This run uses the IHP SG13G2 PDK with a modified .lib file. The gates' delay, capacitance and power values were changed, so the results differ from those of the original IHP SG13G2. The other PDK files (.lef, .gds, wire RC) are unchanged.

<file path="src/rtl/alu_ctrl_pkg.sv">
// alu_ctrl_pkg
//   Shared encodings for the Execute-stage ALU control decoder: ALUOp
//   classes from the main control unit, the R-type funct codes that are
//   decoded, the 3-bit ALU operation select values, and the register reset
//   value.
package alu_ctrl_pkg;

  // ALUOp classes driven by the main control unit
  localparam logic [1:0] ALUOP_MEM   = 2'b00;  // load/store/addi
  localparam logic [1:0] ALUOP_BR    = 2'b01;  // beq/bne
  localparam logic [1:0] ALUOP_RTYPE = 2'b10;  // decode on funct
  localparam logic [1:0] ALUOP_RSVD  = 2'b11;  // reserved, always illegal

  // R-type funct field values (all six bits are significant)
  localparam logic [5:0] FUNCT_ADD = 6'b100000;
  localparam logic [5:0] FUNCT_SUB = 6'b100010;
  localparam logic [5:0] FUNCT_AND = 6'b100100;
  localparam logic [5:0] FUNCT_OR  = 6'b100101;
  localparam logic [5:0] FUNCT_SLT = 6'b101010;

  // ALU operation select. Codes 011/100/101 are never produced.
  typedef enum logic [2:0] {
    ALU_AND = 3'b000,
    ALU_OR  = 3'b001,
    ALU_ADD = 3'b010,
    ALU_SUB = 3'b110,
    ALU_SLT = 3'b111
  } alu_sel_e;

  // Value loaded into the select register while reset is asserted
  localparam alu_sel_e ALU_CTRL_RST = ALU_ADD;

  // Decoder result bundle
  typedef struct packed {
    alu_sel_e sel;
    logic     illegal;
  } alu_dec_t;

endpackage : alu_ctrl_pkg

</file>
<file path="src/rtl/alu_ctrl_if.sv">
// alu_ctrl_if
//   Bundles the ALU control request (stall, funct, ALUOp) and the registered
//   response (ALU select, illegal flag).
//   master : the pipeline side driving the request and reading the response
//   slave  : the ALU control unit
interface alu_ctrl_if;
  import alu_ctrl_pkg::*;

  logic       iStall;    // hold the output registers
  logic [5:0] ifunct;    // instruction funct field
  logic [1:0] iALUOp;    // ALU operation class
  logic [2:0] oALUctrl;  // registered ALU operation select
  logic       oIllegal;  // registered undecodable-combination flag

  modport master (
    output iStall,
    output ifunct,
    output iALUOp,
    input  oALUctrl,
    input  oIllegal
  );

  modport slave (
    input  iStall,
    input  ifunct,
    input  iALUOp,
    output oALUctrl,
    output oIllegal
  );
endinterface : alu_ctrl_if

</file>
<file path="src/rtl/alu_ctrl_decode.sv">
// alu_ctrl_decode
//   Purely combinational ALU control decode, reusable in any pipeline stage.
//   Ports:
//     ifunct   in  6  funct field
//     iALUOp   in  2  ALU operation class
//     oALUsel  out 3  ALU operation select
//     oIllegal out 1  combination is not decodable (select falls back to ADD)
module alu_ctrl_decode
  import alu_ctrl_pkg::*;
(
  input  logic [5:0] ifunct,
  input  logic [1:0] iALUOp,
  output logic [2:0] oALUsel,
  output logic       oIllegal
);

  alu_dec_t dec;

  always_comb begin
    dec.sel     = ALU_ADD;
    dec.illegal = 1'b0;
    case (iALUOp)
      ALUOP_MEM: dec.sel = ALU_ADD;
      ALUOP_BR:  dec.sel = ALU_SUB;
      ALUOP_RTYPE: begin
        // Full 6-bit compare: funct values outside the table are flagged
        // even if their low bits happen to match a legal code.
        case (ifunct)
          FUNCT_ADD: dec.sel = ALU_ADD;
          FUNCT_SUB: dec.sel = ALU_SUB;
          FUNCT_AND: dec.sel = ALU_AND;
          FUNCT_OR:  dec.sel = ALU_OR;
          FUNCT_SLT: dec.sel = ALU_SLT;
          default: begin
            dec.sel     = ALU_ADD;
            dec.illegal = 1'b1;
          end
        endcase
      end
      ALUOP_RSVD: begin
        dec.sel     = ALU_ADD;
        dec.illegal = 1'b1;
      end
      default: begin
        dec.sel     = ALU_ADD;
        dec.illegal = 1'b1;
      end
    endcase
  end

  assign oALUsel  = dec.sel;
  assign oIllegal = dec.illegal;

endmodule : alu_ctrl_decode

</file>
<file path="src/rtl/alu_ctrl_unit.sv">
// alu_ctrl_unit
//   ALU control for the Execute stage: decodes ALUOp/funct and registers the
//   result so it lines up with the ID/EX boundary.
//   Ports:
//     iClk    in  1  clock, rising edge
//     iReset  in  1  asynchronous active-high reset (select=ADD, illegal=0)
//     bus     slave side of alu_ctrl_if (iStall, ifunct, iALUOp in;
//                                        oALUctrl, oIllegal out)
module alu_ctrl_unit
  import alu_ctrl_pkg::*;
(
  input logic       iClk,
  input logic       iReset,
  alu_ctrl_if.slave bus
);

  logic [2:0] dec_sel;
  logic       dec_illegal;

  logic [2:0] alu_ctrl_q, alu_ctrl_d;
  logic       illegal_q,  illegal_d;

  alu_ctrl_decode u_decode (
    .ifunct   (bus.ifunct),
    .iALUOp   (bus.iALUOp),
    .oALUsel  (dec_sel),
    .oIllegal (dec_illegal)
  );

  // Stall holds the previous result; the current inputs are dropped.
  always_comb begin
    alu_ctrl_d = alu_ctrl_q;
    illegal_d  = illegal_q;
    if (!bus.iStall) begin
      alu_ctrl_d = dec_sel;
      illegal_d  = dec_illegal;
    end
  end

  // Reset takes priority over stall and over any clock edge.
  always_ff @(posedge iClk or posedge iReset) begin
    if (iReset) begin
      alu_ctrl_q <= ALU_CTRL_RST;
      illegal_q  <= 1'b0;
    end else begin
      alu_ctrl_q <= alu_ctrl_d;
      illegal_q  <= illegal_d;
    end
  end

  assign bus.oALUctrl = alu_ctrl_q;
  assign bus.oIllegal = illegal_q;

endmodule : alu_ctrl_unit

</file>
<file path="src/flat_wrapper.sv">
// flat-port wrapper written by rule: the top's interface ports become plain ports
module alu_ctrl_unit_flat import alu_ctrl_pkg::*;
  (iClk, iReset, bus_iStall, bus_ifunct, bus_iALUOp, bus_oALUctrl, bus_oIllegal);
  alu_ctrl_if bus_i ();
  input logic iClk;
  input logic iReset;
  input wire logic [$bits(bus_i.iStall)-1:0] bus_iStall;
  input wire logic [$bits(bus_i.ifunct)-1:0] bus_ifunct;
  input wire logic [$bits(bus_i.iALUOp)-1:0] bus_iALUOp;
  output wire logic [$bits(bus_i.oALUctrl)-1:0] bus_oALUctrl;
  output wire logic [$bits(bus_i.oIllegal)-1:0] bus_oIllegal;
  assign bus_i.iStall = bus_iStall;
  assign bus_i.ifunct = bus_ifunct;
  assign bus_i.iALUOp = bus_iALUOp;
  assign bus_oALUctrl = bus_i.oALUctrl;
  assign bus_oIllegal = bus_i.oIllegal;
  alu_ctrl_unit u_core (.iClk(iClk), .iReset(iReset), .bus(bus_i));
endmodule
</file>
<file path="config.mk">
export PLATFORM = ihp-sg13g2
export DESIGN_NAME = alu_ctrl_unit_flat
export DESIGN_NICKNAME = d
export VERILOG_FILES = /design/src/rtl/alu_ctrl_pkg.sv /design/src/rtl/alu_ctrl_if.sv /design/src/rtl/alu_ctrl_decode.sv /design/src/rtl/alu_ctrl_unit.sv /design/src/flat_wrapper.sv
export SDC_FILE = /design/constraint.sdc
export NUM_CORES = 1
export LEC_CHECK = 0
export CORE_AREA = 22 22 85 88
export CTS_BUF_LIST = sg13g2_buf_2
export CTS_CLUSTER_DIAMETER = 100
export DETAILED_ROUTE_END_ITERATION = 10
export DIE_AREA = 0 0 107 110
export DONT_BUFFER_PORTS = 1
export LIB_FILES = /design/modified/sg13g2_stdcell_typ_1p20V_25C.lib
export PLACE_DENSITY = 0.3
export SLEW_MARGIN = 20
export SYNTH_ARGS = -nofsm -noshare
export SYNTH_HDL_FRONTEND = slang
export SYNTH_HIERARCHICAL = 1
export SYNTH_SLANG_ARGS = --single-unit
</file>
<file path="constraint.sdc">
create_clock -name iClk -period 0.8 [get_ports iClk]
set_input_delay 0.08 -clock iClk [delete_from_list [all_inputs] [get_ports iClk]]
set_output_delay 0.08 -clock iClk [all_outputs]
set_load 0.05 [all_outputs]
</file>
<file path="ihp-sg13g2_excerpts/config.mk">
# Some lines of ihp-sg13g2/config.mk
# A value set with ?= is a default, which the design's own settings replace.
export DONT_USE_CELLS += \
sg13g2_lgcp_1 \
sg13g2_sighold \
sg13g2_slgcp_1 \
sg13g2_dfrbp_2
export CORE_MARGIN ?= 17.5
export PLACE_DENSITY ?= 0.65
export MIN_ROUTING_LAYER    ?= Metal2
export MAX_ROUTING_LAYER    ?= Metal5
</file>
<file path="ihp-sg13g2_excerpts/tech.lef">
# Some lines of ihp-sg13g2/lef/sg13g2_tech.lef
LAYER Metal1
  TYPE ROUTING ;
  DIRECTION HORIZONTAL ;
  PITCH 0.42 ;
  WIDTH 0.16 ;
END Metal1
LAYER Metal2
  TYPE ROUTING ;
  DIRECTION VERTICAL ;
  PITCH 0.48 ;
  WIDTH 0.20 ;
END Metal2
LAYER Metal3
  TYPE ROUTING ;
  DIRECTION HORIZONTAL ;
  PITCH 0.42 ;
  WIDTH 0.20 ;
END Metal3
LAYER Metal4
  TYPE ROUTING ;
  DIRECTION VERTICAL ;
  PITCH 0.48 ;
  WIDTH 0.20 ;
END Metal4
LAYER Metal5
  TYPE ROUTING ;
  DIRECTION HORIZONTAL ;
  PITCH 0.42 ;
  WIDTH 0.20 ;
END Metal5
# Some lines of ihp-sg13g2/lef/sg13g2_stdcell.lef
SITE CoreSite
  CLASS CORE ;
  SIZE 0.48 BY 3.78 ;
END CoreSite
</file>
<file path="ihp-sg13g2_excerpts/setRC.tcl">
# Some lines of ihp-sg13g2/setRC.tcl
# Resistance in kohm and capacitance in pF, per um of wire. Final timing uses extracted values instead.
set_layer_rc -layer Metal2 -resistance 2.53519E-03 -capacitance 1.69121E-04
set_layer_rc -layer Metal3 -resistance 1.54329E-03 -capacitance 1.82832E-04
set_layer_rc -layer Metal4 -resistance 6.31424E-04 -capacitance 1.66454E-04
set_layer_rc -layer Metal5 -resistance 6.84051E-04 -capacitance 8.57431E-05
set_wire_rc -signal -resistance 2.07259E-03 -capacitance 1.73072E-04
set_wire_rc -clock -resistance 2.48603E-03 -capacitance 1.44812E-04
</file>
<file path="ihp-sg13g2_excerpts/modified/cells.lib">
/* Modified .lib (not the original IHP SG13G2 values) */
/* Excerpt of the modified library that the flow read. Cells: for some kinds of gate, the type with
   the most instances after synthesis of the first run. Some cells of the worst setup path after
   layout of the first run are included. Delay tables are given for some arcs of that path, cut to
   the rows and columns near its slews and loads. The other tables are samples, cut to their first
   index points. Everything else is left out. */
/* /design/modified/sg13g2_stdcell_typ_1p20V_25C.lib (modified) */
library (sg13g2_stdcell_typ_1p20V_25C) {
  delay_model : table_lookup;
  capacitive_load_unit (1,pf);
  leakage_power_unit : "1pW";
  time_unit : "1ns";
  voltage_unit : "1V";
  nom_voltage : 1.2;
  power_lut_template (POWER_7x7ds1) {
    variable_1 : input_transition_time;
    variable_2 : total_output_net_capacitance;
  }
  lu_table_template (TIMING_DELAY_7x7ds1) {
    variable_1 : input_net_transition;
    variable_2 : total_output_net_capacitance;
  }
  power_lut_template (passive_POWER_7x1ds1) {
    variable_1 : input_transition_time;
  }
  cell (sg13g2_a21oi_1) {
    area : 9.072;
    cell_leakage_power : 72.1205;
    pin (Y) {
      direction : "output";
      function : "!((A1*A2)+B1)";
      max_capacitance : 0.3;
      timing () {
        related_pin : "A1";
        timing_sense : negative_unate;
        timing_type : combinational;
        cell_rise (TIMING_DELAY_7x7ds1) {
          index_1 ("0.0186, 0.0966");
          index_2 ("0.001, 0.0234, 0.039");
          values ( \
            "0.0333062, 0.126879, 0.190803", \
            "0.0515799, 0.149925, 0.214149" \
          );
        }
      }
      internal_power () {
        related_pin : "B1";
        rise_power (POWER_7x7ds1) {
          index_1 ("0.0186, 0.0966, 0.174");
          index_2 ("0.001, 0.0234, 0.039");
          values ( \
            "0.00143311, 0.00171904, 0.00169266", \
            "0.00139512, 0.00156001, 0.0015907", \
            "0.00149353, 0.00151109, 0.00154911" \
          );
        }
      }
    }
    pin (A1) {
      direction : "input";
      capacitance : 0.00213988;
    }
    pin (A2) {
      direction : "input";
      capacitance : 0.00216514;
    }
    pin (B1) {
      direction : "input";
      capacitance : 0.00204359;
    }
  }
  cell (sg13g2_buf_1) {
    area : 7.2576;
    pin (X) {
      direction : "output";
      function : "A";
      max_capacitance : 0.3;
      timing () {
        related_pin : "A";
        timing_sense : positive_unate;
        timing_type : combinational;
        cell_rise (TIMING_DELAY_7x7ds1) {
          index_1 ("0.0186, 0.0966");
          index_2 ("0.039, 0.0648, 0.108");
          values ( \
            "0.155713, 0.226203, 0.34395", \
            "0.189017, 0.259396, 0.377324" \
          );
        }
      }
    }
    pin (A) {
      direction : "input";
      capacitance : 0.00160701;
    }
  }
  cell (sg13g2_buf_8) {
    area : 23.5872;
    cell_leakage_power : 325.564;
    pin (X) {
      direction : "output";
      function : "A";
      max_capacitance : 2.4;
    }
    pin (A) {
      direction : "input";
      capacitance : 0.0060817;
    }
  }
  cell (sg13g2_dfrbpq_1) {
    area : 48.9888;
    cell_leakage_power : 270.573;
    pin (Q) {
      direction : "output";
      function : "IQ";
      max_capacitance : 0.3;
      timing () {
        related_pin : "CLK";
        timing_sense : non_unate;
        timing_type : rising_edge;
        cell_rise (TIMING_DELAY_7x7ds1) {
          index_1 ("0.0186, 0.0966");
          index_2 ("0.001, 0.0234, 0.039");
          values ( \
            "0.161001, 0.228203, 0.272818", \
            "0.199699, 0.267493, 0.312228" \
          );
        }
      }
    }
    pin (CLK) {
      direction : "input";
      capacitance : 0.00204956;
      internal_power () {
        rise_power (passive_POWER_7x1ds1) {
          index_1 ("0.0186, 0.0966");
          values ( \
            "0.0106049, 0.0102341" \
          );
        }
      }
    }
    pin (D) {
      direction : "input";
      capacitance : 0.00105052;
    }
    pin (RESET_B) {
      direction : "input";
      capacitance : 0.00376413;
    }
    ff (IQ,IQN) {
      clear : "RESET_B'";
      clocked_on : "CLK";
      next_state : "D";
    }
  }
  cell (sg13g2_inv_1) {
    area : 5.4432;
    cell_leakage_power : 26.4613;
    pin (Y) {
      direction : "output";
      function : "!(A)";
      max_capacitance : 0.3;
      timing () {
        related_pin : "A";
        timing_sense : negative_unate;
        timing_type : combinational;
        cell_rise (TIMING_DELAY_7x7ds1) {
          index_1 ("0.0186, 0.0966, 0.174");
          index_2 ("0.001, 0.0234, 0.039");
          values ( \
            "0.0141896, 0.0585789, 0.0884145", \
            "0.027485, 0.0878915, 0.118916", \
            "0.0341269, 0.111111, 0.145754" \
          );
        }
      }
    }
    pin (A) {
      direction : "input";
      capacitance : 0.00206456;
    }
  }
  cell (sg13g2_mux2_1) {
    area : 18.144;
    cell_leakage_power : 167.511;
    pin (X) {
      direction : "output";
      function : "(!S*A0)+(S*A1)";
      max_capacitance : 0.3;
      timing () {
        related_pin : "A0";
        timing_sense : positive_unate;
        timing_type : combinational;
        cell_rise (TIMING_DELAY_7x7ds1) {
          index_1 ("0.0186, 0.0966, 0.174");
          index_2 ("0.001, 0.0234");
          values ( \
            "0.0637652, 0.120764", \
            "0.0924288, 0.149696", \
            "0.111934, 0.169922" \
          );
        }
      }
      internal_power () {
        related_pin : "S";
        rise_power (POWER_7x7ds1) {
          index_1 ("0.0186, 0.0966");
          index_2 ("0.001, 0.0234");
          values ( \
            "0.00490146, 0.00510698", \
            "0.00485213, 0.00504723" \
          );
        }
      }
    }
    pin (A0) {
      direction : "input";
      capacitance : 0.0030308;
    }
    pin (A1) {
      direction : "input";
      capacitance : 0.00314422;
    }
    pin (S) {
      direction : "input";
      capacitance : 0.00550484;
    }
  }
  cell (sg13g2_nand2b_2) {
    area : 14.5152;
    cell_leakage_power : 97.7271;
    pin (Y) {
      direction : "output";
      function : "!(!A_N*B)";
      max_capacitance : 0.6;
      timing () {
        related_pin : "A_N";
        timing_sense : positive_unate;
        timing_type : combinational;
        cell_rise (TIMING_DELAY_7x7ds1) {
          index_1 ("0.0186, 0.0966");
          index_2 ("0.001, 0.0468, 0.078");
          values ( \
            "0.0597524, 0.119882, 0.158197", \
            "0.0944363, 0.155119, 0.193453" \
          );
        }
      }
    }
    pin (A_N) {
      direction : "input";
      capacitance : 0.00175974;
    }
    pin (B) {
      direction : "input";
      capacitance : 0.00449253;
    }
  }
  cell (sg13g2_nor2_1) {
    area : 7.2576;
    cell_leakage_power : 47.2664;
    pin (Y) {
      direction : "output";
      function : "!(A+B)";
      max_capacitance : 0.3;
      timing () {
        related_pin : "A";
        timing_sense : negative_unate;
        timing_type : combinational;
        cell_rise (TIMING_DELAY_7x7ds1) {
          index_1 ("0.0186, 0.0966, 0.174");
          index_2 ("0.001, 0.0234");
          values ( \
            "0.0427869, 0.176375", \
            "0.0669228, 0.208121", \
            "0.0800374, 0.23582" \
          );
        }
      }
    }
    pin (A) {
      direction : "input";
      capacitance : 0.00240214;
    }
    pin (B) {
      direction : "input";
      capacitance : 0.00230606;
    }
  }
  cell (sg13g2_or3_2) {
    area : 14.5152;
    cell_leakage_power : 74.9694;
    pin (X) {
      direction : "output";
      function : "(A+B+C)";
      max_capacitance : 0.6;
      timing () {
        related_pin : "A";
        timing_sense : positive_unate;
        timing_type : combinational;
        cell_rise (TIMING_DELAY_7x7ds1) {
          index_1 ("0.0186, 0.0966");
          index_2 ("0.001, 0.0468");
          values ( \
            "0.0700006, 0.139238", \
            "0.11115, 0.181052" \
          );
        }
      }
    }
    pin (A) {
      direction : "input";
      capacitance : 0.00245641;
    }
    pin (B) {
      direction : "input";
      capacitance : 0.00239546;
    }
    pin (C) {
      direction : "input";
      capacitance : 0.00227687;
    }
  }
}
</file>
The following results are with the modified .lib, not the original.
---- The excerpt's cells in the synthesized netlist of the first run ----
cells by type
  cell             number  area of all instances (um^2)
  mux2_1           5       90.7
  inv_1            5       27.2
  dfrbpq_1         4       196.0
  a21oi_1          4       36.3
  nor2_1           2       14.5
  buf_8            1       23.6
  nand2b_2         1       14.5
  or3_2            1       14.5
  other types (6)  6       72.6
  total            29      489.9

---- Slew, load and delay along the final worst setup path of the first run ----
Extracted parasitics: loads include the wires, and delays are computed at the effective capacitance, not at the whole load.
start of the path
  kind .................................... flip-flop to output port
  launch clock arrival .................... 0.1259 ns
arcs
  cell      timing arc  edge in and out  input wire delay (ns)  input slew (ns)  fanout  load capacitance (pF)  arc delay (ns)  arrival at the output (ns)
  dfrbpq_1  CLK -> Q    rise -> rise     0.0000                 0.0240           2       0.0074                 0.1828          0.3087
  buf_1     A -> X      rise -> rise     0.0000                 0.0414           1       0.0532                 0.2035          0.5122
end of the path
  data arrival time ....................... 0.5131 ns
  required time ........................... 0.7200 ns
  setup slack ............................. 0.2069 ns

The following results are with the modified .lib, not the original.
==> metrics.md, run 1 <==
| Metric | Value |
|---|---|
| Remaining Overflow, GRT | 0 |
| Core area | 4040 sq um |
| Crit path max-delay family | buffers and inverters |
| Clk network pwr share | 26.0% |
| Vias in the first global route | 210 |
| Antenna Cells | 0 |
| Status | complete, no violations |
| Critical-path top delay cell | buf_1 |
| Syn_nets | 40 |
| DIE AREA | 11,800 sq um |
| Critical Path RT | 720 ps |
| Nets | 47 |
| Main combinational cell family by area after synthesis | simple AND/OR/NAND/NOR gates |
| Final worst setup slack | 207 ps |
| CTS clock-pin slew for the worst setup and hold paths | 30 ps |
| Final instance area | 515 sq um |
| Max-slew violations | 0 |
| Seq pwr share | 62.3% |
| WP buf/inv | 1 |
| Drt initial violations | 7 |
| CTS tree | done |
| Synth Area per Inst | 16.9 sq um |
| Layout Skew | 0 ps |
| Fin crit period | 593 ps |
| Worst-case clock buffer depth | 2 |
| FF+latch count, synth | 4 |
| Dpl ws | 200 ps |
| Max cap viols | 0 |
| Internal | 0.365 mW |
| Total length of routed Metal3 wires | 567 um |
| XOR/XNOR Fraction of Synth Area | 0% |
| Fin cells | 34 |
| Clock sinks | 4 |
| Metal4 WL | 0 um |
| Period Utilization, post-route | 74.1% |
| Max-fanout violation count | 0 |
| Worst-Skew Late Latency | 130 ps |
| Unique cell type count in the Yosys netlist | 14 |
| Mapped Cells | 29 |
| Drt total wl | 1090 um |
| Final Hold Fails | 0 |
| Max stage delay on crit path | 200 ps |
| Yosys warning count | 5 |
| Vias per inst | 5.56 |
| Share of layout cells above drive strength 1 | 17.6% |
| Crit-path max FO | 2 |
| H-tree Lvls | 1 |
| GP Congestion | 0.496 |
| Die Y-Extent | 110 um |
| Setup TNS | 0 ps |
| Worst-margin pin slew | 217 ps |
| # Post-CTS Setup Buffers | 0 |
| Comb pwr share | 11.7% |
| Taps Inserted | 0 |
| Max Clk Rate | 1690 MHz |
| Power per Cell Area | 862 nW/um^2 |
| Initial Util | 12.1% |
| DRT Pass-1 Iters | 4 |
| Compound-Gate Fraction of Synth Area | 7.41% |
| Port Buffers | 0 |
| Number of fill cells in the layout | 317 |
| WL per Instance | 32.1 um |
| Initial antenna violation count | 0 |
| CP Launch Type | flop |
| Hold WC Path Type | input port to flop |
| Final ANT Viol Nets | 0 |
| First-pass GRT wire length | 1500 um |
| Placed cell areas | 488 sq um |
| Worst hold path startpoint | bus_iStall |
| Largest net degree at the start of global routing | 6 |
| P_leak | 131 nW |
| Area delta synth->final | 5.19% |
| IO Count | 15 |
| Switching Share | 17.8% |
| Metal2 Wirelength | 524 um |
| Post-cts sizing count | 0 |
| Register area share after synthesis | 40.0% |
| Max VDD drop | 0.000328 V |
| Slew HR | 91.4% |
| CP Capture Type | output port |
| CTS buffer count | 3 |
| Post-synthesis simple-gate area fraction | 23.7% |
| # DRC | 0 |
| Die X | 107 um |
| Placed insts | 31 |
| Post-CTS Hold Buffers | 0 |
| CP cell instances | buf_1 |
| RSZ-0062 raised after global routing | no |
| Psw | 0.0791 mW |
| Reg2reg start | u_core/bus.oALUctrl[1]$_DFFE_PP1N_ |
| Worst Hold Slack | 9.51 ps |
| DR vias | 189 |
| Endpoints failing setup | 0 |
| Setup CP Type | flop to output port |
| Placement row count | 17 |
| CTS Root Cell | buf_2 |
| Mux cell area share after synthesis | 18.5% |
| CP arrival | 510 ps |
| Synth Cell Area | 490 sq um |
| Gr usage total | 1.40% |
| Setup crit start | u_core/bus.oALUctrl[2]$_DFFE_PP0N_ |
==> kinds of logic (layout without fill, tap and decap cells) <==
group                  after synthesis  in the layout
AOI/OAI and AO/OA                    4              4
buffers and inverters                6             11
DFF                                  4              4
muxes                                5              5
and+or+nand+nor                     10             10
==> cell usage in the layout, fill, tap and decap left out <==
cell	n
nor2_1	2
inv_1	5
buf_2	3
mux2_1	5
nand3b_1	1
nor2b_1	1
nand2b_1	1
nand3_1	1
nand4_1	1
dfrbpq_1	4
nor4_2	1
buf_1	3
nand2b_2	1
a21oi_1	4
or3_2	1
==> routing by layer <==
layer / up-vias / global-route usage, % / share of wire (%)
Metal1: 112 / - / -
Metal5: - / 0 / 0
Metal2: 77 / 3.27 / 48
Metal3: 0 / 2.42 / 52
Metal4: 0 / 0 / 0
==> final timing paths <==
| kind | to | slack (ps) | cells after the start |
|---|---|---|---|
| setup / recovery | bus_oALUctrl[2] | 210 | 1 |
| hold / removal | u_core/bus.oALUctrl[1]$_DFFE_PP1N_ | 10 | 1 |
| setup reg to reg | u_core/bus.oALUctrl[1]$_DFFE_PP1N_ | 330 | 2 |
| hold reg to reg | u_core/bus.oIllegal$_DFFE_PP0N_ | 300 | 1 |
| max in group asynchronous | u_core/bus.oALUctrl[0]$_DFFE_PP0N_ | 670 | 1 |
| min in group asynchronous | u_core/bus.oIllegal$_DFFE_PP0N_ | 110 | 1 |
==> metrics by stage <==
stage                     utilization [%]  power, mW
after global placement               12.1      0.334
after global routing                 12.8      0.468
after CTS                            12.8      0.450
after floorplan                         -      0.329
final                                12.8      0.444
after detailed placement             12.1      0.333
==> cells in the mapped netlist <==
library cell,number,area share (%)
a21oi_1,4,7.4
mux2_1,5,19
nor2b_1,1,1.9
nand4_1,1,2.2
nor2_1,2,3.0
nor4_2,1,4.4
nand3b_1,1,2.6
nand2b_1,1,1.9
inv_1,5,5.6
or3_2,1,3.0
dfrbpq_1,4,40
nand2b_2,1,3.0
nand3_1,1,1.9
buf_8,1,4.8
==> sequential cells by signal, indices dropped and copies added (netlist names) <==
register	flops
u_core/bus.oALUctrl	3
u_core/bus.oIllegal	1
==> layout make-up <==
class                      count  area, sq um  area share [%]
timing repair buffer           3         21.8            4.23
sequential                     4          196            38.0
clock buffer                   3         27.2            5.28
multi-input combinational     19          243            47.2
inverter                       5         27.2            5.28
==> power by group through the flow <==
stage                     clock network (mW)  logic, mW  registers (mW)
after floorplan                            0     0.0328           0.296
after global placement                     0     0.0550           0.279
after detailed placement                   0     0.0538           0.279
after CTS                              0.119     0.0539           0.277
after global routing                   0.132     0.0575           0.278
final                                  0.115     0.0520           0.277
No activity file was read; power rests on OpenSTA's default activity.
==> inputs of run 2 (changes only) <==
--- a/config.mk
+++ b/config.mk
@@ -5,6 +5,7 @@
 export SDC_FILE = /design/constraint.sdc
 export NUM_CORES = 1
 export LEC_CHECK = 0
+export ABC_AREA = 1
 export CORE_AREA = 22 22 85 88
 export CTS_BUF_LIST = sg13g2_buf_2
 export CTS_CLUSTER_DIAMETER = 100
The following results are with the modified .lib, not the original.
==> run 2 against run 1 <==
Effect of this change:
- fmax fell by 0.23%
- wire length rose by 4.0%
- register-to-register slack improved by 90 ps
- combinational power fell by 4.2%
- global-route usage rose by 0.20 points
- largest power group unchanged
- via count rose by 38%
- worst setup slack got worse by 1.4 ps
- hold slack improved by 33 ps
- synthesized cell count rose by 69%
- final cell count rose by 62%
==> metrics.md, run 2 <==
| Metric | Value |
|---|---|
| Critical-path top delay cell | buf_1 |
| Period Utilization, post-route | 74.3% |
| CP Capture Type | output port |
| Fin cells | 55 |
| Most used DFF post-synth | dfrbpq_1 |
| Share of layout cells above drive strength 1 | 34.5% |
| Drt total wl | 1140 um |
| Synth Cell Area | 566 sq um |
| Clock sinks | 4 |
| CTS tree | done |
| Capture point of the worst reg-to-reg path | u_core/bus.oIllegal$_DFFE_PP0N_ |
| Yosys top cell by area | dfrbpq_1 |
| Dpl ws | 278 ps |
| Placed insts | 52 |
| DR vias | 261 |
| Setup crit start | u_core/bus.oALUctrl[2]$_DFFE_PP0N_ |
| CP cell instances | buf_1 |
| Mapped Cells | 49 |
| Power per Cell Area | 710 nW/um^2 |
| GP Congestion | 0.502 |
| # DRC | 0 |
| Status | complete, no violations |
| Vias per inst | 4.75 |
| Final ANT Viol Nets | 0 |
| Worst setup path end | bus_oALUctrl[2] |
| Antenna Cells | 0 |
| Final instance area | 615 sq um |
| IO Count | 15 |
| Hold WC Path Type | input port to flop |
| Yosys top cell area share | 34.6% |
| Taps Inserted | 0 |
| Most frequent cells in the layout | nand2_2, nand2_1, inv_1 |
| Vias in the first global route | 328 |
| WP buf/inv | 1 |
| Gr usage total | 1.60% |
| RSZ-0062 raised after global routing | no |
| Worst-case clock buffer depth | 2 |
| Max stage delay on crit path | 210 ps |
| Metal4 WL | 14 um |
| H-tree Lvls | 1 |
| Register area share after synthesis | 34.6% |
| Max-fanout violation count | 0 |
| Syn_nets | 60 |
| Yosys warning count | 5 |
| Max VDD drop | 0.00123 V |
| # Post-CTS Setup Buffers | 0 |
| CP arrival | 510 ps |
| Slew HR | 91.1% |
| Drt initial violations | 11 |
| Max-slew violations | 0 |
| Worst R2R Setup Slack | 420 ps |
| Final worst setup slack | 206 ps |
| Initial antenna violation count | 0 |
| Synth top area cells | dfrbpq_1, nand2_2, nand2_1 |
| CTS clock-pin slew for the worst setup and hold paths | 30 ps |
| Number of fill cells in the layout | 316 |
| Synth Area per Inst | 11.6 sq um |
| Port Buffers | 0 |
| CTS Root Cell | buf_2 |
| Core area | 4040 sq um |
| Initial Util | 14.0% |
| FF+latch count, synth | 4 |
| Remaining Overflow, GRT | 0 |
| Critical Path RT | 720 ps |
| Crit path max-delay family | buffers and inverters |
| Setup TNS | 0 ps |
| Setup CP Type | flop to output port |
| Die X | 107 um |
| Total power | 0.437 mW |
| Endpoints failing setup | 0 |
| P_leak | 127 nW |
| Final Hold Fails | 0 |
| Area delta synth->final | 8.65% |
| Fin crit period | 594 ps |
| Max FFs per register | 3 |
| Post-DP HPWL | 1020 um |
| Worst-Skew Late Latency | 120 ps |
| First-pass GRT wire length | 1920 um |
| Max cap viols | 0 |
| Metal2 Wirelength | 464 um |
| Post-cts sizing count | 0 |
| Placement row count | 17 |
| Top cells by count, synth | inv_1, nand2_1, nand2_2 |
| Max Clk Rate | 1680 MHz |
| Nets | 68 |
| Total length of routed Metal3 wires | 658 um |
| Placed cell areas | 588 sq um |
| DRT Pass-1 Iters | 4 |
| Die Y-Extent | 110 um |
| Post-CTS Hold Buffers | 0 |
| Unique cell type count in the Yosys netlist | 12 |
| Depth of the worst register-to-register path | 2 |
| Layout Skew | 0 ps |
| Worst-margin pin slew | 223 ps |
| Largest net degree at the start of global routing | 6 |
| Hold path cells | 2 |
| WL per Instance | 20.7 um |
| CTS buffer count | 3 |
| Crit path depth | 1 |
| DIE AREA | 11,800 sq um |
| Reg2reg start | u_core/bus.oIllegal$_DFFE_PP0N_ |
| Crit-path max FO | 2 |
| CP Launch Type | flop |
[run 2: cell types whose count changed in the layout (fill, tap and decap cells not counted), moves of 2 or more]
cell	previous run	this run
nand2_1	0	11
nand2_2	0	11
inv_1	5	11
mux2_1	5	0
a21oi_1	4	1
inv_2	0	2
nand3_1	1	3
[run 2: worst min path at each step]
stage | from | endpoint | slack (ps)
global placement | bus_iStall | u_core/bus.oALUctrl[2]$_DFFE_PP0N_ | 170
global route | bus_iStall | u_core/bus.oALUctrl[2]$_DFFE_PP0N_ | 40
finish | bus_iStall | u_core/bus.oALUctrl[2]$_DFFE_PP0N_ | 40
floorplan | bus_iStall | u_core/bus.oALUctrl[2]$_DFFE_PP0N_ | 170
CTS | bus_iStall | u_core/bus.oALUctrl[2]$_DFFE_PP0N_ | 40
detailed placement | bus_iStall | u_core/bus.oALUctrl[2]$_DFFE_PP0N_ | 180
[run 2: final cells by class]
type	instances	area, sq um	area share, %
Sequential cell	4	196	31.9
Inverter	14	85.3	13.9
Multi-Input combinational cell	31	285	46.3
Timing Repair Buffer	3	21.8	3.54
Clock buffer	3	27.2	4.42
[run 2: logic make-up after synthesis]
kind of cell    after synthesis  synth area share (%)
flops                         4                  34.6
buf+inv                      14                  15.1
compound gates                3                  5.77
simple gates                 28                  44.6
[run 2: per-layer routing]
layer / vias to the layer above / GRT usage (%) / part of all wire [%]
Metal1: 156 / - / -
Metal2: 103 / 3.31 / 41
Metal3: 2 / 3.09 / 58
Metal4: 0 / 0 / 1.2
Metal5: - / 0 / 0
[run 2: metrics by stage]
| stage | util, % | hold WS (ps) |
|---|---|---|
| finish | 15.2 | 42.9 |
| global route | 15.2 | 36.0 |
| CTS | 15.2 | 41.4 |
| detailed placement | 14.5 | 177 |
| global placement | 14.5 | 174 |
| floorplan | - | 168 |
[run 2: power by group]
group	internal, mW	switching (mW)	total, mW
sequential	0.270	0.00215	0.272
clock	0.0750	0.0399	0.115
combinational	0.0130	0.0368	0.0498
total	0.358	0.0789	0.437
